This design was run with modified .lib files in place of the original ASAP7 PDK's. Gate delays, capacitances and power were changed (see the excerpt below), so these are not the results of the original ASAP7. The PDK's .lef, .gds and wire RC files are unchanged.

<file path="src/rtl/seg7_scan_driver.sv">
// seg7_scan_driver: time-multiplexed N-digit seven-segment driver.
// Latches per-digit 5-bit codes on `load`, commits them only at the end of a
// frame so the display never tears, and scans one digit per REFRESH_DIV
// cycles with a one-cycle all-off gap between digits.
// Optional feature: define SEG7_LZS_EN for leading-zero suppression.
module seg7_scan_driver #(
  parameter int unsigned DIGITS      = 4,
  parameter int unsigned CODE_W      = 5,
  parameter int unsigned REFRESH_DIV = 50000
) (
  input  logic                     clk,
  input  logic                     rst_n,
  input  logic                     load,
  input  logic [DIGITS*CODE_W-1:0] codes,
  input  logic [DIGITS-1:0]        blank_mask,
  output logic [0:6]               seg,
  output logic [DIGITS-1:0]        an,
  output logic                     frame_start,
  output logic                     pending
);

  localparam int unsigned        PCNT_W     = $clog2(REFRESH_DIV);
  localparam int unsigned        IDX_W      = $clog2(DIGITS);
  localparam logic [PCNT_W-1:0]  PCNT_LAST  = PCNT_W'(REFRESH_DIV - 1);
  localparam logic [IDX_W-1:0]   IDX_LAST   = IDX_W'(DIGITS - 1);
  localparam logic [CODE_W-1:0]  CODE_BLANK = CODE_W'(16);

  // Glyph lookup: returns the lit segments, a in bit 6 down to g in bit 0.
  function automatic logic [6:0] glyph_on(input logic [CODE_W-1:0] c);
    logic [6:0] g;
    case (c)
      CODE_W'(0):  g = 7'b1111110;
      CODE_W'(1):  g = 7'b0110000;
      CODE_W'(2):  g = 7'b1101101;
      CODE_W'(3):  g = 7'b1111001;
      CODE_W'(4):  g = 7'b0110011;
      CODE_W'(5):  g = 7'b1011011;
      CODE_W'(6):  g = 7'b1011111;
      CODE_W'(7):  g = 7'b1110000;
      CODE_W'(8):  g = 7'b1111111;
      CODE_W'(9):  g = 7'b1111011;
      CODE_W'(10): g = 7'b1110111;
      CODE_W'(11): g = 7'b0011111;
      CODE_W'(12): g = 7'b1001110;
      CODE_W'(13): g = 7'b0111101;
      CODE_W'(14): g = 7'b1001111;
      CODE_W'(15): g = 7'b1000111;
      CODE_W'(17): g = 7'b0000001;
      CODE_W'(18): g = 7'b0001000;
      CODE_W'(19): g = 7'b1100011;
      default:     g = 7'b0000000;
    endcase
    return g;
  endfunction

  logic [PCNT_W-1:0]             pcnt_q, pcnt_d;
  logic [IDX_W-1:0]              idx_q, idx_d;
  logic [DIGITS-1:0][CODE_W-1:0] pend_q, pend_d;
  logic [DIGITS-1:0][CODE_W-1:0] active_q, active_d;
  logic                          pending_q, pending_d;
  logic                          ghost_q, ghost_d;
  logic [0:6]                    seg_q, seg_d;
  logic [DIGITS-1:0]             an_q, an_d;
  logic                          frame_start_q, frame_start_d;
  logic                          tick;
  logic                          commit;
  logic [DIGITS-1:0]             sup;
  logic [CODE_W-1:0]             cur_code;

`ifdef SEG7_LZS_EN
  // Codes that read as "nothing shown" count as zeros for suppression.
  function automatic logic is_zero_like(input logic [CODE_W-1:0] c);
    return (c == '0) || (c == CODE_BLANK) || (c >= CODE_W'(20));
  endfunction

  // Leading-zero run from the top digit down; digit 0 always shown.
  always_comb begin
    logic run;
    run = 1'b1;
    sup = '0;
    for (int unsigned i = DIGITS - 1; i > 0; i--) begin
      run    = run & is_zero_like(active_q[i]);
      sup[i] = run;
    end
  end
`else
  // Suppression disabled: every digit shows its own glyph.
  always_comb begin
    sup = '0;
  end
`endif

  // Prescaler, digit index and frame-boundary load/commit bookkeeping.
  always_comb begin
    tick   = (pcnt_q == PCNT_LAST);
    commit = tick && (idx_q == IDX_LAST);
    pcnt_d = tick ? '0 : pcnt_q + PCNT_W'(1);
    idx_d  = idx_q;
    if (tick) begin
      idx_d = (idx_q == IDX_LAST) ? '0 : idx_q + IDX_W'(1);
    end
    pend_d    = pend_q;
    active_d  = active_q;
    pending_d = pending_q;
    if (load) begin
      pend_d    = codes;
      pending_d = 1'b1;
    end
    if (commit) begin
      active_d  = load ? codes : pend_q;
      pending_d = 1'b0;
    end
  end

  // Display outputs. ghost_q marks the cycle after a tick; blanking from it
  // (instead of from tick) gives the single off cycle between digits and
  // makes the first digit after reset appear on the second edge.
  always_comb begin
    ghost_d  = tick;
    cur_code = active_q[idx_q];
    an_d     = '1;
    seg_d    = '1;
    if (!ghost_q) begin
      an_d = ~(DIGITS'(1) << idx_q);
      if (!blank_mask[idx_q] && !sup[idx_q]) begin
        seg_d = ~glyph_on(cur_code);
      end
    end
    frame_start_d = an_q[0] & ~an_d[0];
  end

  // State and output registers.
  always_ff @(posedge clk or negedge rst_n) begin
    if (!rst_n) begin
      pcnt_q        <= '0;
      idx_q         <= '0;
      pend_q        <= {DIGITS{CODE_BLANK}};
      active_q      <= {DIGITS{CODE_BLANK}};
      pending_q     <= 1'b0;
      ghost_q       <= 1'b1;
      seg_q         <= '1;
      an_q          <= '1;
      frame_start_q <= 1'b0;
    end else begin
      pcnt_q        <= pcnt_d;
      idx_q         <= idx_d;
      pend_q        <= pend_d;
      active_q      <= active_d;
      pending_q     <= pending_d;
      ghost_q       <= ghost_d;
      seg_q         <= seg_d;
      an_q          <= an_d;
      frame_start_q <= frame_start_d;
    end
  end

  assign seg         = seg_q;
  assign an          = an_q;
  assign frame_start = frame_start_q;
  assign pending     = pending_q;

endmodule

</file>
<file path="config.mk">
export PLATFORM = asap7
export DESIGN_NAME = seg7_scan_driver
export DESIGN_NICKNAME = d
export VERILOG_FILES = /design/src/rtl/seg7_scan_driver.sv
export SDC_FILE = /design/constraint.sdc
export NUM_CORES = 1
export LEC_CHECK = 0
export BUFFER_PORTS_ARGS = -buffer_cell BUFx3_ASAP7_75t_R
export CORE_UTILIZATION = 35
export CORNER = TC
export CTS_CLUSTER_DIAMETER = 10
export DETAILED_ROUTE_END_ITERATION = 8
export SLEW_MARGIN = 10
export SYNTH_ARGS = -nofsm -noshare
export SYNTH_HDL_FRONTEND = slang
export SYNTH_SLANG_ARGS = --single-unit
export TC_NLDM_LIB_FILES = /design/modified/asap7sc7p5t_AO_RVT_TT_nldm_211120.lib /design/modified/asap7sc7p5t_INVBUF_RVT_TT_nldm_220122.lib /design/modified/asap7sc7p5t_OA_RVT_TT_nldm_211120.lib /design/modified/asap7sc7p5t_SIMPLE_RVT_TT_nldm_211120.lib /design/modified/asap7sc7p5t_SEQ_RVT_TT_nldm_220123.lib
export TNS_END_PERCENT = 1
</file>
<file path="constraint.sdc">
# times in ps, capacitances in fF
create_clock -name clk -period 700 [get_ports clk]
set_input_delay 0 -clock clk [delete_from_list [all_inputs] [get_ports clk]]
set_output_delay 0 -clock clk [all_outputs]
set_load 1 [all_outputs]
</file>
<file path="asap7_excerpts/config.mk">
# Excerpt of asap7/config.mk
# The design's config.mk overrides what is set with ?=.
export DONT_USE_CELLS          = *x1p*_ASAP7* *xp*_ASAP7*
export DONT_USE_CELLS          += SDF* ICG*
export PLACE_DENSITY ?= 0.60
export MIN_ROUTING_LAYER       ?= M2
export MIN_CLK_ROUTING_LAYER   ?= M4
export MAX_ROUTING_LAYER       ?= M7
</file>
<file path="asap7_excerpts/tech.lef">
# Excerpt of asap7/lef/asap7_tech_1x_201209.lef
LAYER M2
  TYPE ROUTING ;
  DIRECTION HORIZONTAL ;
  WIDTH 0.018 ;
  PITCH 0.045 0.036 ;
END M2
LAYER M3
  TYPE ROUTING ;
  DIRECTION VERTICAL ;
  PITCH 0.036 ;
  WIDTH 0.018 ;
END M3
LAYER M4
  TYPE ROUTING ;
  DIRECTION HORIZONTAL ;
  PITCH 0.048 ;
  WIDTH 0.024 ;
END M4
LAYER M5
  TYPE ROUTING ;
  DIRECTION VERTICAL ;
  PITCH 0.048 ;
  WIDTH 0.024 ;
END M5
LAYER M6
  TYPE ROUTING ;
  DIRECTION HORIZONTAL ;
  PITCH 0.064 ;
  WIDTH 0.032 ;
END M6
LAYER M7
  TYPE ROUTING ;
  DIRECTION VERTICAL ;
  PITCH 0.064 ;
  WIDTH 0.032 ;
  TYPE ROUTING ;
  DIRECTION VERTICAL ;
END M7
# Excerpt of asap7/lef/asap7sc7p5t_28_R_1x_220121a.lef
SITE asap7sc7p5t
  CLASS CORE ;
  SIZE 0.054 BY 0.270 ;
END asap7sc7p5t
</file>
<file path="asap7_excerpts/setRC.tcl">
# Excerpt of asap7/setRC.tcl
# Resistance in kohm and capacitance in fF, per um of wire. Final timing uses extracted values instead.
set_layer_rc -layer M2 -resistance 4.62311E-02 -capacitance 1.84542E-01
set_layer_rc -layer M3 -resistance 3.63251E-02 -capacitance 1.53955E-01
set_layer_rc -layer M4 -resistance 2.03083E-02 -capacitance 1.89434E-01
set_layer_rc -layer M5 -resistance 1.93005E-02 -capacitance 1.71593E-01
set_layer_rc -layer M6 -resistance 1.18619E-02 -capacitance 1.76146E-01
set_layer_rc -layer M7 -resistance 1.25311E-02 -capacitance 1.47030E-01
set_wire_rc -signal -resistance 3.23151E-02 -capacitance 1.73323E-01
set_wire_rc -clock -resistance 5.13971E-02 -capacitance 1.44549E-01
</file>
<file path="asap7_excerpts/modified/cells.lib">
/* modified .lib: these are not the original PDK's values */
/* Excerpt of the modified library that the flow read. It holds, for a selection of cell families,
   the type with the most total area after synthesis (run 1). Some cells of the worst setup path
   after synthesis (run 1) are included. Some of that path's arcs have their delay table, with only
   the index points near the path's slews and loads. Of an arc's conditions, only those that set its
   delay on the path are kept. The other tables are samples, cut to their first index points. Units
   and nominal conditions, the same in each file, are given once. Other cells, attributes and tables
   are omitted. */
/* /design/modified/asap7sc7p5t_AO_RVT_TT_nldm_211120.lib (modified) */
library (asap7sc7p5t_AO_RVT_TT_nldm_211120) {
  delay_model : table_lookup;
  capacitive_load_unit (1,ff);
  leakage_power_unit : "1pW";
  time_unit : "1ps";
  voltage_unit : "1V";
  nom_voltage : 0.7;
  lu_table_template (delay_template_7x7_x1) {
    variable_1 : input_net_transition;
    variable_2 : total_output_net_capacitance;
  }
  cell (AO21x1_ASAP7_75t_R) {
    area : 0.08748;
    leakage_power () {
      value : 116.48;
    }
    pin (Y) {
      direction : output;
      function : "(A1 * A2) + (B)";
      timing () {
        related_pin : "A1";
        timing_sense : positive_unate;
        timing_type : combinational;
        cell_rise (delay_template_7x7_x1) {
          index_1 ("5, 10");
          index_2 ("0.72, 1.44");
          values ( \
            "16.1554, 19.3262", \
            "17.2288, 20.3982" \
          );
        }
      }
    }
    pin (A1) {
      direction : input;
      capacitance : 0.700592;
      rise_capacitance : 0.700592;
      fall_capacitance : 0.689824;
    }
    pin (A2) {
      direction : input;
      capacitance : 0.718225;
      rise_capacitance : 0.718225;
      fall_capacitance : 0.717709;
    }
    pin (B) {
      direction : input;
      capacitance : 0.719129;
      rise_capacitance : 0.711283;
      fall_capacitance : 0.719129;
    }
  }
}
/* /design/modified/asap7sc7p5t_INVBUF_RVT_TT_nldm_220122.lib (modified) */
library (asap7sc7p5t_INVBUF_RVT_TT_nldm_211120) {
  lu_table_template (delay_template_7x7_x1) {
    variable_1 : input_net_transition;
    variable_2 : total_output_net_capacitance;
  }
  cell (BUFx12f_ASAP7_75t_R) {
    area : 0.26244;
    leakage_power () {
      value : 572.981;
    }
    pin (Y) {
      direction : output;
      function : "A";
      timing () {
        related_pin : "A";
        timing_sense : positive_unate;
        timing_type : combinational;
        cell_rise (delay_template_7x7_x1) {
          index_1 ("5, 10, 20");
          index_2 ("5.76, 11.52");
          values ( \
            "13.9713, 16.3532", \
            "15.6041, 17.9832", \
            "18.5785, 20.9462" \
          );
        }
      }
    }
    pin (A) {
      direction : input;
      capacitance : 2.4366;
      rise_capacitance : 2.4366;
      fall_capacitance : 2.43507;
    }
  }
  cell (INVx1_ASAP7_75t_R) {
    area : 0.04374;
    leakage_power () {
      value : 65.4833;
    }
    pin (Y) {
      direction : output;
      function : "!A";
      timing () {
        related_pin : "A";
        timing_sense : negative_unate;
        timing_type : combinational;
        cell_rise (delay_template_7x7_x1) {
          index_1 ("5, 10");
          index_2 ("0.72, 1.44");
          values ( \
            "6.35458, 9.05395", \
            "8.00341, 10.6866" \
          );
        }
      }
    }
    pin (A) {
      direction : input;
      capacitance : 0.669522;
      rise_capacitance : 0.669522;
      fall_capacitance : 0.669219;
    }
  }
}
/* /design/modified/asap7sc7p5t_OA_RVT_TT_nldm_211120.lib (modified) */
library (asap7sc7p5t_OA_RVT_TT_nldm_211120) {
  lu_table_template (delay_template_7x7_x1) {
    variable_1 : input_net_transition;
    variable_2 : total_output_net_capacitance;
  }
  power_lut_template (power_template_7x7_x1) {
    variable_1 : input_transition_time;
    variable_2 : total_output_net_capacitance;
  }
  cell (OA21x2_ASAP7_75t_R) {
    area : 0.10206;
    leakage_power () {
      value : 248.951;
    }
    pin (Y) {
      direction : output;
      function : "(A1 * B) + (A2 * B)";
      timing () {
        related_pin : "A1";
        timing_sense : positive_unate;
        timing_type : combinational;
        cell_rise (delay_template_7x7_x1) {
          index_1 ("5, 10");
          index_2 ("1.44, 2.88");
          values ( \
            "17.6693, 20.7587", \
            "18.9433, 22.0306" \
          );
        }
      }
      internal_power () {
        related_pin : "B";
        when : "(!A1 * A2)";
        rise_power (power_template_7x7_x1) {
          index_1 ("5, 10");
          index_2 ("1.44, 2.88");
          values ( \
            "0.190512, 0.199718", \
            "0.18645, 0.195379" \
          );
        }
      }
    }
    pin (A1) {
      direction : input;
      capacitance : 0.743277;
      rise_capacitance : 0.733174;
      fall_capacitance : 0.743277;
    }
    pin (A2) {
      direction : input;
      capacitance : 0.783754;
      rise_capacitance : 0.782458;
      fall_capacitance : 0.783754;
    }
    pin (B) {
      direction : input;
      capacitance : 0.767356;
      rise_capacitance : 0.767356;
      fall_capacitance : 0.757249;
    }
  }
}
/* /design/modified/asap7sc7p5t_SIMPLE_RVT_TT_nldm_211120.lib (modified) */
library (asap7sc7p5t_SIMPLE_RVT_TT_nldm_211120) {
  lu_table_template (delay_template_7x7_x1) {
    variable_1 : input_net_transition;
    variable_2 : total_output_net_capacitance;
  }
  power_lut_template (power_template_7x7_x1) {
    variable_1 : input_transition_time;
    variable_2 : total_output_net_capacitance;
  }
  cell (AND2x2_ASAP7_75t_R) {
    area : 0.08748;
    leakage_power () {
      value : 178.245;
    }
    pin (Y) {
      direction : output;
      function : "(A * B)";
      timing () {
        related_pin : "B";
        timing_sense : positive_unate;
        timing_type : combinational;
        cell_rise (delay_template_7x7_x1) {
          index_1 ("10, 20, 40");
          index_2 ("1.44, 2.88, 5.76");
          values ( \
            "18.9378, 22.1827, 27.8261", \
            "21.6811, 24.902, 30.5622", \
            "26.267, 29.5667, 35.2921" \
          );
        }
      }
    }
    pin (A) {
      direction : input;
      capacitance : 0.536492;
      rise_capacitance : 0.536492;
      fall_capacitance : 0.521814;
    }
    pin (B) {
      direction : input;
      capacitance : 0.584217;
      rise_capacitance : 0.583888;
      fall_capacitance : 0.584217;
    }
  }
  cell (NAND2x1_ASAP7_75t_R) {
    area : 0.08748;
    leakage_power () {
      value : 65.6896;
    }
    pin (Y) {
      direction : output;
      function : "(!A) + (!B)";
      timing () {
        related_pin : "A";
        timing_sense : negative_unate;
        timing_type : combinational;
        cell_rise (delay_template_7x7_x1) {
          index_1 ("5, 10");
          index_2 ("0.72, 1.44, 2.88");
          values ( \
            "13.3865, 17.2103, 24.6684", \
            "15.5993, 19.5487, 26.9819" \
          );
        }
      }
      internal_power () {
        related_pin : "B";
        rise_power (power_template_7x7_x1) {
          index_1 ("5, 10, 20");
          index_2 ("0.72, 1.44, 2.88");
          values ( \
            "0.230735, 0.239914, 0.247347", \
            "0.221658, 0.228849, 0.237167", \
            "0.212678, 0.21815, 0.226438" \
          );
        }
      }
    }
    pin (A) {
      direction : input;
      capacitance : 1.37635;
      rise_capacitance : 1.37635;
      fall_capacitance : 1.32602;
    }
    pin (B) {
      direction : input;
      capacitance : 1.37656;
      rise_capacitance : 1.37449;
      fall_capacitance : 1.37656;
    }
  }
  cell (NOR2x1_ASAP7_75t_R) {
    area : 0.08748;
    leakage_power () {
      value : 76.3184;
    }
    pin (Y) {
      direction : output;
      function : "(!A * !B)";
      timing () {
        related_pin : "A";
        timing_sense : negative_unate;
        timing_type : combinational;
        cell_rise (delay_template_7x7_x1) {
          index_1 ("5, 10, 20");
          index_2 ("0.72, 1.44, 2.88");
          values ( \
            "11.6802, 15.211, 22.1669", \
            "13.5724, 17.1312, 24.1233", \
            "16.5768, 20.5368, 27.5664" \
          );
        }
      }
    }
    pin (A) {
      direction : input;
      capacitance : 1.19162;
      rise_capacitance : 1.14685;
      fall_capacitance : 1.19162;
    }
    pin (B) {
      direction : input;
      capacitance : 1.21044;
      rise_capacitance : 1.21044;
      fall_capacitance : 1.2075;
    }
  }
  cell (OR2x2_ASAP7_75t_R) {
    area : 0.08748;
    pin (Y) {
      direction : output;
      function : "(A) + (B)";
      timing () {
        related_pin : "B";
        timing_sense : positive_unate;
        timing_type : combinational;
        cell_fall (delay_template_7x7_x1) {
          index_1 ("20, 40");
          index_2 ("1.44, 2.88");
          values ( \
            "21.5841, 24.2894", \
            "26.2802, 29.0261" \
          );
        }
      }
    }
    pin (A) {
      direction : input;
      capacitance : 0.613128;
      rise_capacitance : 0.599504;
      fall_capacitance : 0.613128;
    }
    pin (B) {
      direction : input;
      capacitance : 0.630124;
      rise_capacitance : 0.630124;
      fall_capacitance : 0.628666;
    }
  }
  cell (OR3x1_ASAP7_75t_R) {
    area : 0.08748;
    leakage_power () {
      value : 71.1263;
    }
    pin (Y) {
      direction : output;
      function : "(A) + (B) + (C)";
    }
    pin (A) {
      direction : input;
      capacitance : 0.715726;
      rise_capacitance : 0.715726;
      fall_capacitance : 0.713189;
    }
    pin (B) {
      direction : input;
      capacitance : 0.669205;
      rise_capacitance : 0.655509;
      fall_capacitance : 0.669205;
    }
    pin (C) {
      direction : input;
      capacitance : 0.669551;
      rise_capacitance : 0.654577;
      fall_capacitance : 0.669551;
    }
  }
  cell (OR4x1_ASAP7_75t_R) {
    area : 0.10206;
    pin (Y) {
      direction : output;
      function : "(A) + (B) + (C) + (D)";
      timing () {
        related_pin : "D";
        timing_sense : positive_unate;
        timing_type : combinational;
        cell_fall (delay_template_7x7_x1) {
          index_1 ("20, 40");
          index_2 ("1.44, 2.88");
          values ( \
            "34.4662, 39.678", \
            "37.1524, 42.3378" \
          );
        }
      }
    }
    pin (A) {
      direction : input;
      capacitance : 0.721372;
      rise_capacitance : 0.721372;
      fall_capacitance : 0.716923;
    }
    pin (B) {
      direction : input;
      capacitance : 0.667745;
      rise_capacitance : 0.6547;
      fall_capacitance : 0.667745;
    }
    pin (C) {
      direction : input;
      capacitance : 0.66281;
      rise_capacitance : 0.649805;
      fall_capacitance : 0.66281;
    }
    pin (D) {
      direction : input;
      capacitance : 0.686351;
      rise_capacitance : 0.671298;
      fall_capacitance : 0.686351;
    }
  }
  cell (OR5x1_ASAP7_75t_R) {
    area : 0.11664;
    pin (Y) {
      direction : output;
      function : "(A) + (B) + (C) + (D) + (E)";
      timing () {
        related_pin : "D";
        timing_sense : positive_unate;
        timing_type : combinational;
        cell_fall (delay_template_7x7_x1) {
          index_1 ("10, 20, 40");
          index_2 ("1.44, 2.88");
          values ( \
            "39.792, 45.5226", \
            "41.3744, 47.1247", \
            "44.1887, 49.9222" \
          );
        }
      }
      timing () {
        related_pin : "E";
        timing_sense : positive_unate;
        timing_type : combinational;
        cell_fall (delay_template_7x7_x1) {
          index_1 ("40, 80");
          index_2 ("1.44, 2.88, 5.76");
          values ( \
            "44.3863, 50.1293, 59.497", \
            "48.282, 54.1051, 63.559" \
          );
        }
      }
    }
    pin (A) {
      direction : input;
      capacitance : 0.62516;
      rise_capacitance : 0.62516;
      fall_capacitance : 0.623509;
    }
    pin (B) {
      direction : input;
      capacitance : 0.568297;
      rise_capacitance : 0.554369;
      fall_capacitance : 0.568297;
    }
    pin (C) {
      direction : input;
      capacitance : 0.566287;
      rise_capacitance : 0.55196;
      fall_capacitance : 0.566287;
    }
    pin (D) {
      direction : input;
      capacitance : 0.56705;
      rise_capacitance : 0.55302;
      fall_capacitance : 0.56705;
    }
    pin (E) {
      direction : input;
      capacitance : 0.612192;
      rise_capacitance : 0.597146;
      fall_capacitance : 0.612192;
    }
  }
  cell (TIEHIx1_ASAP7_75t_R) {
    area : 0.04374;
    leakage_power () {
      value : 1.11358;
    }
    pin (H) {
      direction : output;
      function : "1";
    }
  }
  cell (XOR2x2_ASAP7_75t_R) {
    area : 0.16038;
    leakage_power () {
      value : 157.935;
    }
    pin (Y) {
      direction : output;
      function : "(A * !B) + (!A * B)";
      timing () {
        related_pin : "B";
        timing_sense : negative_unate;
        timing_type : combinational;
        when : "A";
        cell_rise (delay_template_7x7_x1) {
          index_1 ("5, 10");
          index_2 ("1.44, 2.88, 5.76");
          values ( \
            "41.6442, 46.4957, 54.8352", \
            "43.8719, 48.7238, 57.0309" \
          );
        }
      }
    }
    pin (A) {
      direction : input;
      capacitance : 1.01292;
      rise_capacitance : 0.923062;
      fall_capacitance : 1.01292;
    }
    pin (B) {
      direction : input;
      capacitance : 1.06923;
      rise_capacitance : 1.06923;
      fall_capacitance : 1.06077;
    }
  }
}
/* /design/modified/asap7sc7p5t_SEQ_RVT_TT_nldm_220123.lib (modified) */
library (asap7sc7p5t_SEQ_RVT_TT_nldm_220123) {
  lu_table_template (delay_template_7x7) {
    variable_1 : input_net_transition;
    variable_2 : total_output_net_capacitance;
  }
  power_lut_template (passive_power_template_7x1) {
    variable_1 : input_transition_time;
  }
  cell (DFFASRHQNx1_ASAP7_75t_R) {
    area : 0.37908;
    leakage_power () {
      value : 288.555;
    }
    pin (QN) {
      direction : output;
      function : "IQN";
      timing () {
        related_pin : "CLK";
        timing_sense : non_unate;
        timing_type : rising_edge;
        cell_fall (delay_template_7x7) {
          index_1 ("5, 10");
          index_2 ("2.88, 5.76");
          values ( \
            "78.6428, 94.355", \
            "80.6661, 96.3782" \
          );
        }
      }
    }
    pin (CLK) {
      direction : input;
      capacitance : 0.444383;
      rise_capacitance : 0.444383;
      fall_capacitance : 0.442652;
      internal_power () {
        when : "(!D * !RESETN * !SETN * !QN)";
        rise_power (passive_power_template_7x1) {
          index_1 ("5, 10, 20");
          values ( \
            "0.341778, 0.338058, 0.331812" \
          );
        }
      }
    }
    pin (D) {
      direction : input;
      capacitance : 0.539212;
      rise_capacitance : 0.539212;
      fall_capacitance : 0.536405;
    }
    pin (RESETN) {
      direction : input;
      capacitance : 0.710198;
      rise_capacitance : 0.710198;
      fall_capacitance : 0.707831;
    }
    pin (SETN) {
      direction : input;
      capacitance : 1.03627;
      rise_capacitance : 1.03415;
      fall_capacitance : 1.03627;
    }
    ff (IQN,IQNN) {
      clear : "!SETN";
      clocked_on : "CLK";
      next_state : "!D";
      preset : "!RESETN";
    }
  }
}
</file>
Results with the modified .lib:
# [Word level (Yosys, flattened, before mapping)]
# Memories as Yosys holds them, arrays and structs flattened.
# Cells that the tools add are included.
[word_totals] mem_bits_ro=224 mem_count=1 ff_bits=72 mem_bits_rw=0 elab_cells=47 latchBits=0
[op_classes] bitwise_logic=4 addsub=2 n_reduce_logical=5 order_cmp=1 n_eq_ne=2 shift=1 multipliers=0 mux=16 div=0
[mem_list] name="(no name shown)" depth=32 word_bits=7 rd=1 rd_clocked_by_memory_dff=0 write_ports=0 line="31" source="case (c)"
[ops] op="7-bit 2-to-1 mux" count=4
[ops] op="20-bit 2-to-1 mux" count=1
[ops] op="16-bit by 1-bit adder with 16-bit output, second input constant" count=1
[ops] op="16-bit equality test, second input constant" count=1
[ops] op="16-bit 2-to-1 mux" count=1
[ops] op="5-bit binary-select mux with 2-bit select" count=1
[ops] op="7-bit NOT" count=1
[ops] op="5-bit 2-to-1 mux" count=1
[ops] op="1-bit binary-select mux with 2-bit select" count=2
[ops] op="1-bit 2-to-1 mux" count=4
[ops] op="4-bit 2-to-1 mux" count=1
[ops] op="4-bit NOT" count=1
[ops] op="1-bit by 2-bit left shift with 4-bit output, first input constant" count=1
[ops] op="2-bit by 3-bit < comparator with 1-bit output, second input constant" count=1
[ops] op="2-bit by 1-bit adder with 2-bit output, second input constant" count=1
[ops] op="2-bit equality test, second input constant" count=1
[ops] op="1-bit logical AND" count=2
[ops] op="1-bit zero test" count=2
[ops] op="2-bit 2-to-1 mux" count=1
[ops] op="2-bit nonzero test" count=1
[ops] op="1-bit AND" count=1
[ops] op="1-bit NOT" count=1

# [Longest topological paths before layout]
# Gate-level depths: netlist (run 1).
[depth] word_depth=9 mapped_depth=9 mapped_depth_nobuf=6

# [Worst setup path before layout (run 1)]
# OpenSTA, ideal clock, no wires.
[synth_timing] path_kind="register to register" start="reg pcnt_q[0]" end="reg pcnt_q[15]" path_stages_with_launch=7 t_arrival_ps=305.0 required_ps=678.3 setup_time_ps=21.7 period_less_slack_ps=326.7 path_buffers=0 path_slack_ps=373.3 cell_sequence="DFFASRHQNx1 > OR5x1 > OR5x1 > OR4x1 > OR2x2 > XOR2x2 > AND2x2"
[synth_between] elab_chain_cells=2
[synth_rtl] element="from (decl)" line="56" source="logic [PCNT_W-1:0] pcnt_q, pcnt_d;"
[synth_rtl] element="from (signal assigned)" line="145" source="pcnt_q <= pcnt_d;"
[synth_rtl] element="16-bit by 1-bit adder with 16-bit output or 16-bit equality test (tied branches)" line="97, 95"
[synth_rtl] element="16-bit 2-to-1 mux (*)" line="97" source="pcnt_d = tick ? '0 : pcnt_q + PCNT_W'(1);"
[synth_rtl] element="via pcnt_d[15]" line="56"
# The timed path passes the listed nets; every way through them passes the cells marked *.
# A chain may end at the register's enable or synchronous reset.

# [Worst setup path in the final report (run 1)]
[layout_timing] start="reg idx_q[0]" end="reg seg_q (netlist bit seg[1])"
[layout_between] elab_chain_cells=8
[layout_rtl] element="from (decl)" line="57" source="logic [IDX_W-1:0] idx_q, idx_d;"
[layout_rtl] element="from (signal assigned)" line="146" source="idx_q <= idx_d;"
[layout_rtl] element="5-bit binary-select mux with 2-bit select" line="120" source="cur_code = active_q[idx_q];"
[layout_rtl] element="5-bit 2-to-1 mux (not written as such)" line="120"
[layout_rtl] element="memory 32 x 7 bit"
[layout_rtl] element="7-bit 2-to-1 mux" line="125" source="if (!blank_mask[idx_q] && !sup[idx_q]) begin"
[layout_rtl] element="7-bit 2-to-1 mux" line="123" source="if (!ghost_q) begin"
[layout_rtl] element="7-bit NOT" line="126" source="seg_d = ~glyph_on(cur_code);"
[layout_rtl] element="7-bit 2-to-1 mux (*)" line="125"
[layout_rtl] element="7-bit 2-to-1 mux (*)" line="123"
[layout_rtl] element="via seg_d (one bit)" line="62" source="logic [0:6] seg_q, seg_d;"
[layout_rtl] element="to (signal assigned)" line="151" source="seg_q <= seg_d;"
[layout_rtl] element="to (decl)" line="62"
# The timed path passes the listed nets; every way through them passes the cells marked *. The select of a mux whose other input is x is not followed.

# [Use of the excerpt's cells after synthesis (run 1)]
[synth_cells_by_type] cell_type="DFFASRHQNx1" count=72 area_um2=27.294
[synth_cells_by_type] cell_type="NAND2x1" count=53 area_um2=4.636
[synth_cells_by_type] cell_type="OA21x2" count=43 area_um2=4.389
[synth_cells_by_type] cell_type="INVx1" count=29 area_um2=1.268
[synth_cells_by_type] cell_type="AND2x2" count=14 area_um2=1.225
[synth_cells_by_type] cell_type="XOR2x2" count=7 area_um2=1.123
[synth_cells_by_type] cell_type="AO21x1" count=12 area_um2=1.050
[synth_cells_by_type] cell_type="OR3x1" count=10 area_um2=0.875
[synth_cells_by_type] cell_type="BUFx12f" count=3 area_um2=0.787
[synth_cells_by_type] cell_type="OR2x2" count=8 area_um2=0.700
[synth_cells_by_type] cell_type="NOR2x1" count=6 area_um2=0.525
[synth_cells_by_type] cell_type="OR4x1" count=4 area_um2=0.408
[synth_cells_by_type] cell_type="OR5x1" count=3 area_um2=0.350
[synth_cells_by_type] cell_type="TIEHIx1" count=1 area_um2=0.044
[synth_cells_by_type] cell_type="other types (19)" count=55 area_um2=6.605
[synth_cells_by_type] cell_type="all cells" count=320 area_um2=51.278

# [Worst setup path after synthesis (run 1), arc by arc]
# OpenSTA, ideal clock, no wires.
[synth_path_start] path_kind="register to register" launch_clock_arrival_ps=0.0
[synth_path_arcs] cell_type="DFFASRHQNx1" pins="CLK->QN" edge_in_out="rise->fall" input_transition_ps=0.0 fanout=5 output_load_fF=4.16 arc_delay_ps=83.6
[synth_path_arcs] cell_type="OR5x1" pins="E->Y" edge_in_out="fall->fall" input_transition_ps=54.1 fanout=5 output_load_fF=4.03 arc_delay_ps=55.3
[synth_path_arcs] cell_type="OR5x1" pins="D->Y" edge_in_out="fall->fall" input_transition_ps=30.9 fanout=3 output_load_fF=2.38 arc_delay_ps=46.6
[synth_path_arcs] cell_type="OR4x1" pins="D->Y" edge_in_out="fall->fall" input_transition_ps=22.5 fanout=3 output_load_fF=2.53 arc_delay_ps=38.7
[synth_path_arcs] cell_type="OR2x2" pins="B->Y" edge_in_out="fall->fall" input_transition_ps=21.3 fanout=2 output_load_fF=1.66 arc_delay_ps=22.3
[synth_path_arcs] cell_type="XOR2x2" pins="B->Y" edge_in_out="fall->rise" input_transition_ps=10.0 fanout=1 output_load_fF=0.58 arc_delay_ps=41.0
[synth_path_arcs] cell_type="AND2x2" pins="B->Y" edge_in_out="rise->rise" input_transition_ps=11.9 fanout=1 output_load_fF=0.54 arc_delay_ps=17.4
[synth_capture] t_arrival_ps=305.0 required_ps=678.3 path_slack_ps=373.3

Results with the modified .lib:
==> results of run 1 <==
[sequential cells by signal, summed over array words and instances (netlist names)]
| name | count |
|---|---|
| active_q | 20 |
| an | 4 |
| frame_start | 1 |
| ghost_q | 1 |
| idx_q | 2 |
| pcnt_q | 16 |
| pend_q | 20 |
| pending | 1 |
| seg | 7 |
[what timing repair did]
| item | CTS | global route |
|---|---|---|
| setup buffers | 0 | 0 |
| hold endpoints to repair | 67 | 4 |
| gates resized for setup | 0 | 0 |
| hold buffers | 71 | 4 |
[logic make-up after synthesis]
kind of cell / after synthesis / share of synthesized area [%]
AO/OA/AOI/OAI: 82 / 17.8
other: 1 / 0.0853
buffers and inverters: 44 / 5.97
AND/OR/NAND/NOR: 109 / 19.1
flip-flops: 72 / 53.2
XOR/XNOR: 12 / 3.75
[stage by stage]
| stage | hold WS (ps) | std cells | power [mW] |
|---|---|---|---|
| 2_1_floorplan | -31.2 | 391 | 0.128 |
| 4_1_cts | 0.209 | 593 | 0.237 |
| 5_1_grt | 0.0352 | 597 | 0.243 |
| 3_3_place_gp | 2.59 | 507 | 0.137 |
| 6_report | 2.37 | 597 | 0.236 |
| 3_5_place_dp | 2.13 | 507 | 0.137 |
[layout make-up]
cell class / count / area (um2)
sequential: 72 / 27.3
clock buffer: 13 / 1.62
inverter: 30 / 1.34
timing repair buffer: 117 / 9.14
clock inverter: 2 / 0.146
tie: 72 / 3.15
multi-input combinational: 203 / 20.9
tap: 88 / 2.57
fill: 773 / 76.9
[power groups by stage]
stage               logic (mW)  clock network (mW)  registers, mW
finish                  0.0308              0.0925          0.113
global route            0.0325              0.0981          0.113
CTS                     0.0302              0.0939          0.113
detailed placement      0.0211                   0          0.116
global placement        0.0210                   0          0.116
floorplan               0.0127                   0          0.116
[per-layer routing]
metal | global-route usage (%) | vias up
M7 | 0 | -
M6 | 0 | 0
M5 | 2.24 | 0
M4 | 2.41 | 28
M3 | 10.3 | 105
M2 | 13.1 | 1872
M1 | - | 1357
[final timing paths]
| path | start | to | slack, ps | cells after the start |
|---|---|---|---|---|
| setup / recovery | idx_q[0] | seg[1] | 298 | 6 |
| hold / removal | rst_n | pcnt_q[7] | 2 | 5 |
| setup reg to reg | idx_q[0] | seg[1] | 298 | 6 |
| hold reg to reg | an[0] | frame_start | 73 | 2 |
| max in group asynchronous | rst_n | active_q[14] | 599 | 5 |
| min in group clk | codes[16] | pend_q[16] | 3 | 5 |
[tightest hold or removal path: cells and delay by family]
kind	cells	cell delay (ps)
buffers and inverters	5	107
[cell usage after synthesis (4+ instances only)]
cell type,number,area (um2)
BUFx3_ASAP7_75t_R,5,0.437
NAND2x1_ASAP7_75t_R,53,4.64
AND3x1_ASAP7_75t_R,8,0.700
OR2x2_ASAP7_75t_R,8,0.700
OR3x1_ASAP7_75t_R,10,0.875
DFFASRHQNx1_ASAP7_75t_R,72,27.3
XOR2x2_ASAP7_75t_R,7,1.12
OA21x2_ASAP7_75t_R,43,4.39
AO21x1_ASAP7_75t_R,12,1.05
OA211x2_ASAP7_75t_R,9,1.05
OAI21x1_ASAP7_75t_R,6,0.700
OR4x1_ASAP7_75t_R,4,0.408
AND2x2_ASAP7_75t_R,14,1.22
XNOR2x2_ASAP7_75t_R,5,0.802
INVx1_ASAP7_75t_R,29,1.27
NOR2x1_ASAP7_75t_R,6,0.525
BUFx2_ASAP7_75t_R,5,0.365
==> qor_table.md, run 1 <==
| Stage | Metric | This run |
|---|---|---|
| cells and area | Final layout net count | 532 |
| power and ir drop | Proportion of power drawn by flip-flops and latches | 47.8% |
| clock tree | Number of buffers on the longest clock path | 2 |
| timing | Finish-stage setup viols | 0 |
| worst setup path | List of cells traversed by the critical path | INVx1 > OA211x2 > NOR2x1 > XNOR2x2 > AO21x1 > AO22x1 |
| synthesis | Cell Area, Synth | 51.3 um2 |
| synthesis | Cells after synthesis | 320 |
| worst setup path | Critical Path AT | 453 ps |
| run | Max Cap Viol | 0 |
| placement | Placement-stage worst setup slack | 300 ps |
| power and ir drop | Combinational cell fraction of total power | 13.0% |
| routing | Iteration count of the initial detailed-routing pass | 3 |
| floorplanning | Die width | 14.1 um |
| floorplanning | Starting density of the core | 35.8% |
| placement | Placed wire-length estimate after detailed placement | 586 um |
| synthesis | Sequential cell area fraction in the yosys report | 53.2% |
| placement | GPL Wtd Cong | 0.527 |
| global routing | Maximum number of pins on one net before global-route repair | 51 |
| cells and area | Commonest non-fill, non-tap cell in the layout | BUFx2_ASAP7_75t_R |
| clock tree | TritonCTS clock tree | done |
| power and ir drop | Cell-internal power | 0.180 mW |
| floorplanning | Total core area | 143 um2 |
| routing | Detailed-route DRC error count | 0 |
| timing | Final min period | 402 ps |
| routing | Vias per Instance | 5.63 |
| worst setup path | Delay contributed by the slowest stage of the critical path | 137 ps |
| routing | Remaining number of nets flagged by the antenna check after routing | 0 |
| clock tree | Root cell of the clock tree | BUFx4_ASAP7_75t_R |
| cells and area | Leading cell types in the layout, fill and taps excluded | BUFx2_ASAP7_75t_R (75), DFFASRHQNx1_ASAP7_75t_R (72), TIEHIx1_ASAP7_75t_R (72) |
| placement | Total placed instance area | 58.9 um2 |
| timing | Clock Skew | 3.46 ps |
| cells and area | Finished layout cell area | 66.1 um2 |
| routing | First-iteration detailed-routing DRC count | 57 |
| cells and area | Ratio of cells with drive above 1 in the final layout | 44.4% |
| min path | Path type of the worst min-delay path | in2async |
| global routing | Global route total overflow | 0 |
| floorplanning | Number of rows in the core area | 44 |
| cells and area | Number of antenna diodes | 0 |
| timing | Share of the cycle needed by the critical path after routing | 57.4% |
| routing | Number of vias after detailed routing | 3,362 |
| synthesis | Yosys warning total | 1 |
| global routing | Number of global-route vias before repair | 3,185 |
| routing | WL M2 | 368 um |
| clock tree | Clk Latency, worst-skew pair | 58 ps |
| floorplanning | I/O pin total | 40 |
| synthesis | Post-Synthesis Mean Instance Area | 0.160 um2 |
| global routing | Global Route Usage Sum | 5.67% |
| timing | Max Fclk | 2.49 GHz |
| placement | Count of buffers inserted at the top-level ports | 39 |
| timing | Final Hold Fails | 0 |
| power and ir drop | Peak ir drop on the vdd network | 0.816 mV |
| clock tree | Htree depth | 3 |
| power and ir drop | Switching Fraction | 23.8% |
| synthesis | #FFs+latches synth | 72 |
| routing | Routed length on M3 | 398 um |
| synthesis | Synth async-reset ratio | 100% |
| routing | DR WL M4 | 60 um |
| clock tree | Clock-pin slew of the registers on the worst-case setup and hold paths | 20 ps |
| worst setup path | Category of the worst setup path launch point | register |
| routing | Topmost layer with routed signal wires | M5 |
| timing | Final Worst Setup Slack | 298 ps |
| routing | Detail-routed net length per standard cell | 1.43 um |
| status | Result of the run | finished, final reports clean |
| timing | Slew @ Worst Pin | 198 ps |
| synthesis | Number of unique standard cell types used by synthesis | 33 |
| routing | Total detailed-routing wirelength | 856 um |
| clock tree | Clock tree sinks | 72 |
| floorplanning | Floorplan die height | 14.1 um |
| cells and area | Area growth from synthesis to final layout | 29.0% |
| cells and area | Post-layout util | 46.2% |
| worst setup path | Worst Setup End Kind | register |
| worst setup path | Highest fanout seen on the critical path | 14 |
| worst setup path | Worst Path Class, Setup | reg2reg |
| floorplanning | Die ar. | 199 um2 |
| power and ir drop | Reported net switching power | 0.0561 mW |
| timing | Number of slew-limit violations in the final report | 0 |
| power and ir drop | Leakage power of the design | 48.2 nW |
| worst setup path | Category of cells accounting for the largest share of critical-path delay | flip-flops |
| power and ir drop | Pwr Density | 3570 nW/um2 |
| worst setup path | Required arrival time at the worst endpoint | 751 ps |
| timing | Setup repair after global routing missed its margin | false |
| timing | Total Negative Setup Slacks | 0 ps |
| worst setup path | Buf/Inv on CP | 1 |
| worst setup path | Standard cell with the maximum stage delay on the critical path | DFFASRHQNx1_ASAP7_75t_R |
| global routing | Wire length of the first global-routing pass | 1440 um |
| timing | Max_slew headroom | 38.0% |
| synthesis | Commonest register cell after synthesis | DFFASRHQNx1_ASAP7_75t_R |
| power and ir drop | Clk pwr share | 39.2% |
| clock tree | TritonCTS buffer count | 9 |
(Power assumes the default switching activity.)
==> inputs of run 2 (changes only) <==
==> constraint.sdc (replaced) <==
# times in ps, capacitances in fF
create_clock -name clk -period 330 [get_ports clk]
set_input_delay 0 -clock clk [delete_from_list [all_inputs] [get_ports clk]]
set_output_delay 0 -clock clk [all_outputs]
set_load 1 [all_outputs]
Results with the modified .lib:
==> run 2 against run 1 <==
Compared with the run above: count of clock-buffer cells in the layout down 2; via count up 2.5%; flip-flop and latch count unchanged; maximum frequency up 26%; critical path type unchanged.
==> qor_table.md, run 2 (synthesis results as in run 1) <==
| Stage | Metric | This run |
|---|---|---|
| floorplanning | Die width | 14.1 um |
| clock tree | Clock-pin slew of the registers on the worst-case setup and hold paths | 19 ps |
| timing | Slew @ Worst Pin | 163 ps |
| power and ir drop | Leakage power of the design | 51.1 nW |
| timing | Final min period | 319 ps |
| cells and area | Post-layout util | 47.2% |
| global routing | Global route total overflow | 0 |
| timing | Clock Skew | 3.34 ps |
| global routing | Maximum number of pins on one net before global-route repair | 40 |
| placement | Total placed instance area | 60.7 um2 |
| power and ir drop | Cell-internal power | 0.356 mW |
| cells and area | Ratio of cells with drive above 1 in the final layout | 46.1% |
| floorplanning | Number of rows in the core area | 44 |
| worst setup path | Required arrival time at the worst endpoint | 381 ps |
| cells and area | Area growth from synthesis to final layout | 31.6% |
| power and ir drop | Combinational cell fraction of total power | 13.9% |
| run | Max Cap Viol | 0 |
| status | Result of the run | finished, final reports clean |
| floorplanning | I/O pin total | 40 |
| cells and area | Finished layout cell area | 67.5 um2 |
| power and ir drop | Pwr Density | 6950 nW/um2 |
| timing | Number of slew-limit violations in the final report | 0 |
| timing | Final Hold Fails | 0 |
| cells and area | Number of antenna diodes | 0 |
| timing | Finish-stage setup viols | 0 |
| cells and area | Leading cell types in the layout, fill and taps excluded | DFFASRHQNx1_ASAP7_75t_R (72), TIEHIx1_ASAP7_75t_R (72), BUFx2_ASAP7_75t_R (72) |
| global routing | Global Route Usage Sum | 5.92% |
| clock tree | TritonCTS clock tree | done |
| worst setup path | Worst Path Class, Setup | reg2reg |
| worst setup path | Worst Setup End Kind | register |
| cells and area | Final layout net count | 549 |
| power and ir drop | Proportion of power drawn by flip-flops and latches | 51.0% |
| clock tree | Htree depth | 3 |
| clock tree | Clock tree sinks | 72 |
| clock tree | TritonCTS buffer count | 9 |
| floorplanning | Starting density of the core | 35.8% |
| worst setup path | Setup slack on the worst flop-to-flop path | 11 ps |
| worst setup path | Highest fanout seen on the critical path | 19 |
| clock tree | Clk Latency, worst-skew pair | 57 ps |
| timing | Max Fclk | 3.13 GHz |
| power and ir drop | Peak ir drop on the vdd network | 1.75 mV |
| routing | Number of vias after detailed routing | 3,446 |
| timing | Setup repair after global routing missed its margin | false |
| power and ir drop | Switching Fraction | 24.1% |
| floorplanning | Total core area | 143 um2 |
| power and ir drop | Reported net switching power | 0.113 mW |
| global routing | Number of global-route vias before repair | 3,336 |
| clock tree | Root cell of the clock tree | BUFx4_ASAP7_75t_R |
| routing | Iteration count of the initial detailed-routing pass | 3 |
| floorplanning | Die ar. | 199 um2 |
| placement | GPL Wtd Cong | 0.517 |
| floorplanning | Floorplan die height | 14.1 um |
| cells and area | Registers with the highest flip-flop counts | active_q x20, pend_q x20, pcnt_q x16 |
| placement | Placed wire-length estimate after detailed placement | 604 um |
| placement | Count of buffers inserted at the top-level ports | 39 |
| min path | Path type of the worst min-delay path | in2reg |
| timing | Share of the cycle needed by the critical path after routing | 96.8% |
| worst setup path | Category of the worst setup path launch point | register |
| routing | Vias per Instance | 5.64 |
| power and ir drop | Clk pwr share | 35.1% |
| timing | Total Negative Setup Slacks | 0 ps |
| clock tree | Number of buffers on the longest clock path | 2 |
| routing | Total detailed-routing wirelength | 887 um |
| routing | Detail-routed net length per standard cell | 1.45 um |
| routing | Detailed-route DRC error count | 0 |
| routing | Remaining number of nets flagged by the antenna check after routing | 0 |
| timing | Max_slew headroom | 49.0% |
| worst setup path | Critical Path AT | 370 ps |
| global routing | Wire length of the first global-routing pass | 1510 um |
| routing | First-iteration detailed-routing DRC count | 65 |
## run 2: cell count changes in the layout (fill, tap and decap cells not counted)
cell | before | now
BUFx2_ASAP7_75t_R | 75 | 72
INVx1_ASAP7_75t_R | 28 | 27
BUFx3_ASAP7_75t_R | 42 | 59
BUFx6f_ASAP7_75t_R | 0 | 2
BUFx8_ASAP7_75t_R | 4 | 2
INVx3_ASAP7_75t_R | 2 | 1
INVx2_ASAP7_75t_R | 2 | 3
BUFx10_ASAP7_75t_R | 0 | 1
## run 2: per-layer routing
layer / share of wire [%] / global-route usage (%) / vias to the layer above / routed length [um]
M2: 42 / 13.5 / 1930 / 370
M3: 47 / 11.2 / 104 / 421
M5: 3.0 / 2.09 / 0 / 27
M7: 0 / 0 / - / 0
M1: - / - / 1388 / -
M4: 7.7 / 2.35 / 24 / 68
M6: 0 / 0 / 0 / 0
## run 2: per-stage QoR
step,hold WS (ps),setup WS [ps],total power [mW],instances
after CTS,1.86,3.11,0.472,609
after global routing,0.666,3.73,0.484,611
after floorplan,-31.2,3.28,0.272,391
final,3.30,10.6,0.469,611
after global placement,21.1,11.5,0.290,525
after detailed placement,21.2,7.15,0.291,525
## run 2: timing repair
action                                  4_1_cts  5_1_grt
hold buffers                                 72        0
setup buffers                                 0        2
endpoints found under the setup margin        0        2
hold endpoints to repair                     92        0
resized for setup                             0        1
## run 2: area by class of cell
| cell class | instances | area [um2] |
|---|---|---|
| clock inverters | 1 | 0.0729 |
| fillers | 729 | 75.6 |
| multi-input cells | 203 | 20.9 |
| clock buffers | 11 | 1.27 |
| repair buffers | 134 | 10.9 |
| tie cells | 72 | 3.15 |
| well taps | 88 | 2.57 |
| flip-flops and latches | 72 | 27.3 |
| inverters | 30 | 1.36 |
## run 2: worst paths after layout
kind	to	from	cells past startpoint
worst min register to register	frame_start	an[0]	2
worst max-delay path	seg[0]	idx_q[1]	7
max in group asynchronous	active_q[4]	rst_n	6
min in group asynchronous	pend_q[18]	rst_n	6
worst min-delay path	pend_q[15]	codes[15]	5
worst max register to register	seg[0]	idx_q[1]	7
## run 2: worst max-delay path, cell delays in order (launching register included)
cell	delay [ps]
DFFASRHQNx1_ASAP7_75t_R	78
BUFx6f_ASAP7_75t_R	32
NAND2x1_ASAP7_75t_R	26
OA211x2_ASAP7_75t_R	33
NOR2x1_ASAP7_75t_R	34
OR5x1_ASAP7_75t_R	52
AND2x2_ASAP7_75t_R	23
AO221x1_ASAP7_75t_R	28
## run 2: power by group through the flow
stage | sequential [mW] | combinational, mW | clock, mW
floorplan | 0.245 | 0.0268 | 0
global placement | 0.245 | 0.0448 | 0
CTS | 0.239 | 0.0649 | 0.168
finish | 0.239 | 0.0651 | 0.165
global route | 0.239 | 0.0689 | 0.176
detailed placement | 0.246 | 0.0450 | 0
==> inputs of run 3 (changes only) <==
--- a/config.mk
+++ b/config.mk
@@ -10,7 +10,7 @@
 export CORNER = TC
 export CTS_CLUSTER_DIAMETER = 10
 export DETAILED_ROUTE_END_ITERATION = 8
-export SLEW_MARGIN = 10
+export PLACE_DENSITY_LB_ADDON = 0.15
 export SYNTH_ARGS = -nofsm -noshare
 export SYNTH_HDL_FRONTEND = slang
 export SYNTH_SLANG_ARGS = --single-unit
Results with the modified .lib:
==> run 3 against run 2 <==
Compared with the run above: flip-flop and latch count is the same; count of clock-buffer cells in the layout grew 2; clock power grew 3%; clock skew grew 0.59 ps; critical endpoint is now pcnt_q[15]; worst setup slack lost 2.3 ps; sequential share of layout area shrank 0.32 points; critical path depth shrank 1; largest power group unchanged; largest cell class unchanged; first-iteration DRC count shrank 7.7%; die area is the same.
==> qor_table.md, run 3 (synthesis results as in run 1) <==
| Stage | Metric | This run |
|---|---|---|
| floorplanning | Starting density of the core | 35.8% |
| worst setup path | Category of the worst setup path launch point | register |
| clock tree | Root cell of the clock tree | BUFx4_ASAP7_75t_R |
| cells and area | Final layout net count | 556 |
| placement | GPL Wtd Cong | 0.519 |
| cells and area | Ratio of cells with drive above 1 in the final layout | 47.2% |
| timing | Max_slew headroom | 37.0% |
| global routing | Number of global-route vias before repair | 3,186 |
| floorplanning | Floorplan die height | 14.1 um |
| worst setup path | Highest fanout seen on the critical path | 4 |
| power and ir drop | Combinational cell fraction of total power | 14.2% |
| power and ir drop | Switching Fraction | 25.0% |
| power and ir drop | Peak ir drop on the vdd network | 1.70 mV |
| power and ir drop | Post-layout power | 0.477 mW |
| floorplanning | Number of rows in the core area | 44 |
| global routing | Maximum number of pins on one net before global-route repair | 39 |
| cells and area | Area of combinational cells with multiple inputs | 20.9 um2 |
| floorplanning | Total core area | 143 um2 |
| clock tree | TritonCTS clock tree | done |
| routing | Total detailed-routing wirelength | 918 um |
| clock tree | TritonCTS buffer count | 9 |
| clock tree | Clk Latency, worst-skew pair | 58 ps |
| timing | Max Fclk | 3.11 GHz |
| cells and area | Register area | 27.3 um2 |
| routing | Iteration count of the initial detailed-routing pass | 4 |
| worst setup path | Worst Setup End Kind | register |
| power and ir drop | Clk pwr share | 35.7% |
| cells and area | Registers with the highest flip-flop counts | active_q x20, pend_q x20, pcnt_q x16 |
| cells and area | Area growth from synthesis to final layout | 32.7% |
| floorplanning | Die width | 14.1 um |
| power and ir drop | Cell-internal power | 0.358 mW |
| timing | Final Worst Setup Slack | 8.24 ps |
| placement | Placement-stage worst setup slack | 5.16 ps |
| timing | Share of the cycle needed by the critical path after routing | 97.5% |
| clock tree | Clock tree sinks | 72 |
| run | Max Cap Viol | 0 |
| worst setup path | Worst Path Class, Setup | reg2reg |
| cells and area | Commonest non-fill, non-tap cell in the layout | BUFx2_ASAP7_75t_R |
| routing | Remaining number of nets flagged by the antenna check after routing | 0 |
| min path | Path type of the worst min-delay path | in2reg |
| timing | Slew @ Worst Pin | 202 ps |
| floorplanning | I/O pin total | 40 |
| timing | Total Negative Setup Slacks | 0 ps |
| global routing | Wire length of the first global-routing pass | 1500 um |
| cells and area | Number of antenna diodes | 0 |
| routing | First-iteration detailed-routing DRC count | 60 |
| worst setup path | Required arrival time at the worst endpoint | 368 ps |
| power and ir drop | Leakage power of the design | 51.0 nW |
| timing | Number of slew-limit violations in the final report | 0 |
| cells and area | Leading cell types in the layout, fill and taps excluded | BUFx2_ASAP7_75t_R (88), DFFASRHQNx1_ASAP7_75t_R (72), TIEHIx1_ASAP7_75t_R (72) |
| clock tree | Clock-pin slew of the registers on the worst-case setup and hold paths | 21 ps |
| timing | Setup repair after global routing missed its margin | false |
| routing | Detailed-route DRC error count | 0 |
| floorplanning | Die ar. | 199 um2 |
| timing | Final Hold Fails | 0 |
| placement | Placed wire-length estimate after detailed placement | 618 um |
| global routing | Global route total overflow | 0 |
| global routing | Global Route Usage Sum | 5.97% |
| routing | Vias per Instance | 5.53 |
| cells and area | Fill cell count | 764 |
| status | Result of the run | finished, final reports clean |
| routing | Detail-routed net length per standard cell | 1.48 um |
| routing | Number of vias after detailed routing | 3,441 |
| clock tree | Htree depth | 3 |
| timing | Final min period | 322 ps |
| timing | Clock Skew | 3.92 ps |
| worst setup path | Critical Path AT | 359 ps |
| placement | Count of buffers inserted at the top-level ports | 39 |
| timing | Finish-stage setup viols | 0 |
| power and ir drop | Proportion of power drawn by flip-flops and latches | 50.1% |
| power and ir drop | Pwr Density | 7010 nW/um2 |
| power and ir drop | Reported net switching power | 0.119 mW |
| clock tree | Number of buffers on the longest clock path | 2 |
run 3: changes by cell type in the layout (fill, tap and decap cells not counted), sizes merged:
cell and change:
INV +2, BUF +9
run 3: layout make-up:
cell class	count	share of cell area (%)
repair buffers	141	16.6
flip-flops and latches	72	40.1
clock buffers	13	1.93
well taps	88	3.77
inverters	30	1.99
multi-input cells	203	30.7
tie cells	72	4.63
clock inverters	3	0.300
run 3: per-layer routing:
metal	up-vias	wire, um	track usage (%)
M3	138	441	11.2
M2	1873	381	13.7
M5	0	24	2.28
M1	1406	-	-
M4	24	71	2.29
M7	-	0	0
M6	0	0	0
run 3: worst max-delay path: stages (launching register included):
cell,delay [ps]
DFFASRHQNx1_ASAP7_75t_R,88
OR5x1_ASAP7_75t_R,45
OR5x1_ASAP7_75t_R,45
OR4x1_ASAP7_75t_R,40
OR2x2_ASAP7_75t_R,23
XOR2x2_ASAP7_75t_R,41
AND2x2_ASAP7_75t_R,18
run 3: worst paths after layout:
kind / start / endpoint / slack (ps) / cells after the start
worst max-delay path: pcnt_q[0] / pcnt_q[15] / 8 / 6
worst min-delay path: codes[5] / pend_q[5] / 3 / 5
worst max register to register: pcnt_q[0] / pcnt_q[15] / 8 / 6
worst min register to register: ghost_q / an[3] / 71 / 1
max in group asynchronous: rst_n / active_q[4] / 235 / 6
min in group asynchronous: rst_n / pcnt_q[12] / 6 / 6
run 3: what timing repair did:
item / in CTS / in global routing
setup endpoints to repair: 0 / 3
hold buffers: 72 / 13
setup buffers: 0 / 0
hold endpoints to repair: 91 / 13
gates resized for setup: 0 / 1
run 3: per-stage QoR:
step	utilization, %	cell area [um2]	std cells	hold slack (ps)
global route	47.6	68.0	622	0.0859
global placement	42.2	60.3	521	21.1
floorplan	-	54.4	391	-31.2
detailed placement	42.2	60.3	521	21.3
CTS	46.9	67.1	609	0.0259
finish	47.6	68.0	622	3.28
run 3: power by group through the flow:
stage          Sequential [mW]  Combinational, mW  Clock, mW
3_5_place_dp             0.246             0.0448          0
6_report                 0.239             0.0676      0.170
5_1_grt                  0.239             0.0712      0.184
3_3_place_gp             0.245             0.0446          0
2_1_floorplan            0.245             0.0268          0
4_1_cts                  0.239             0.0646      0.175
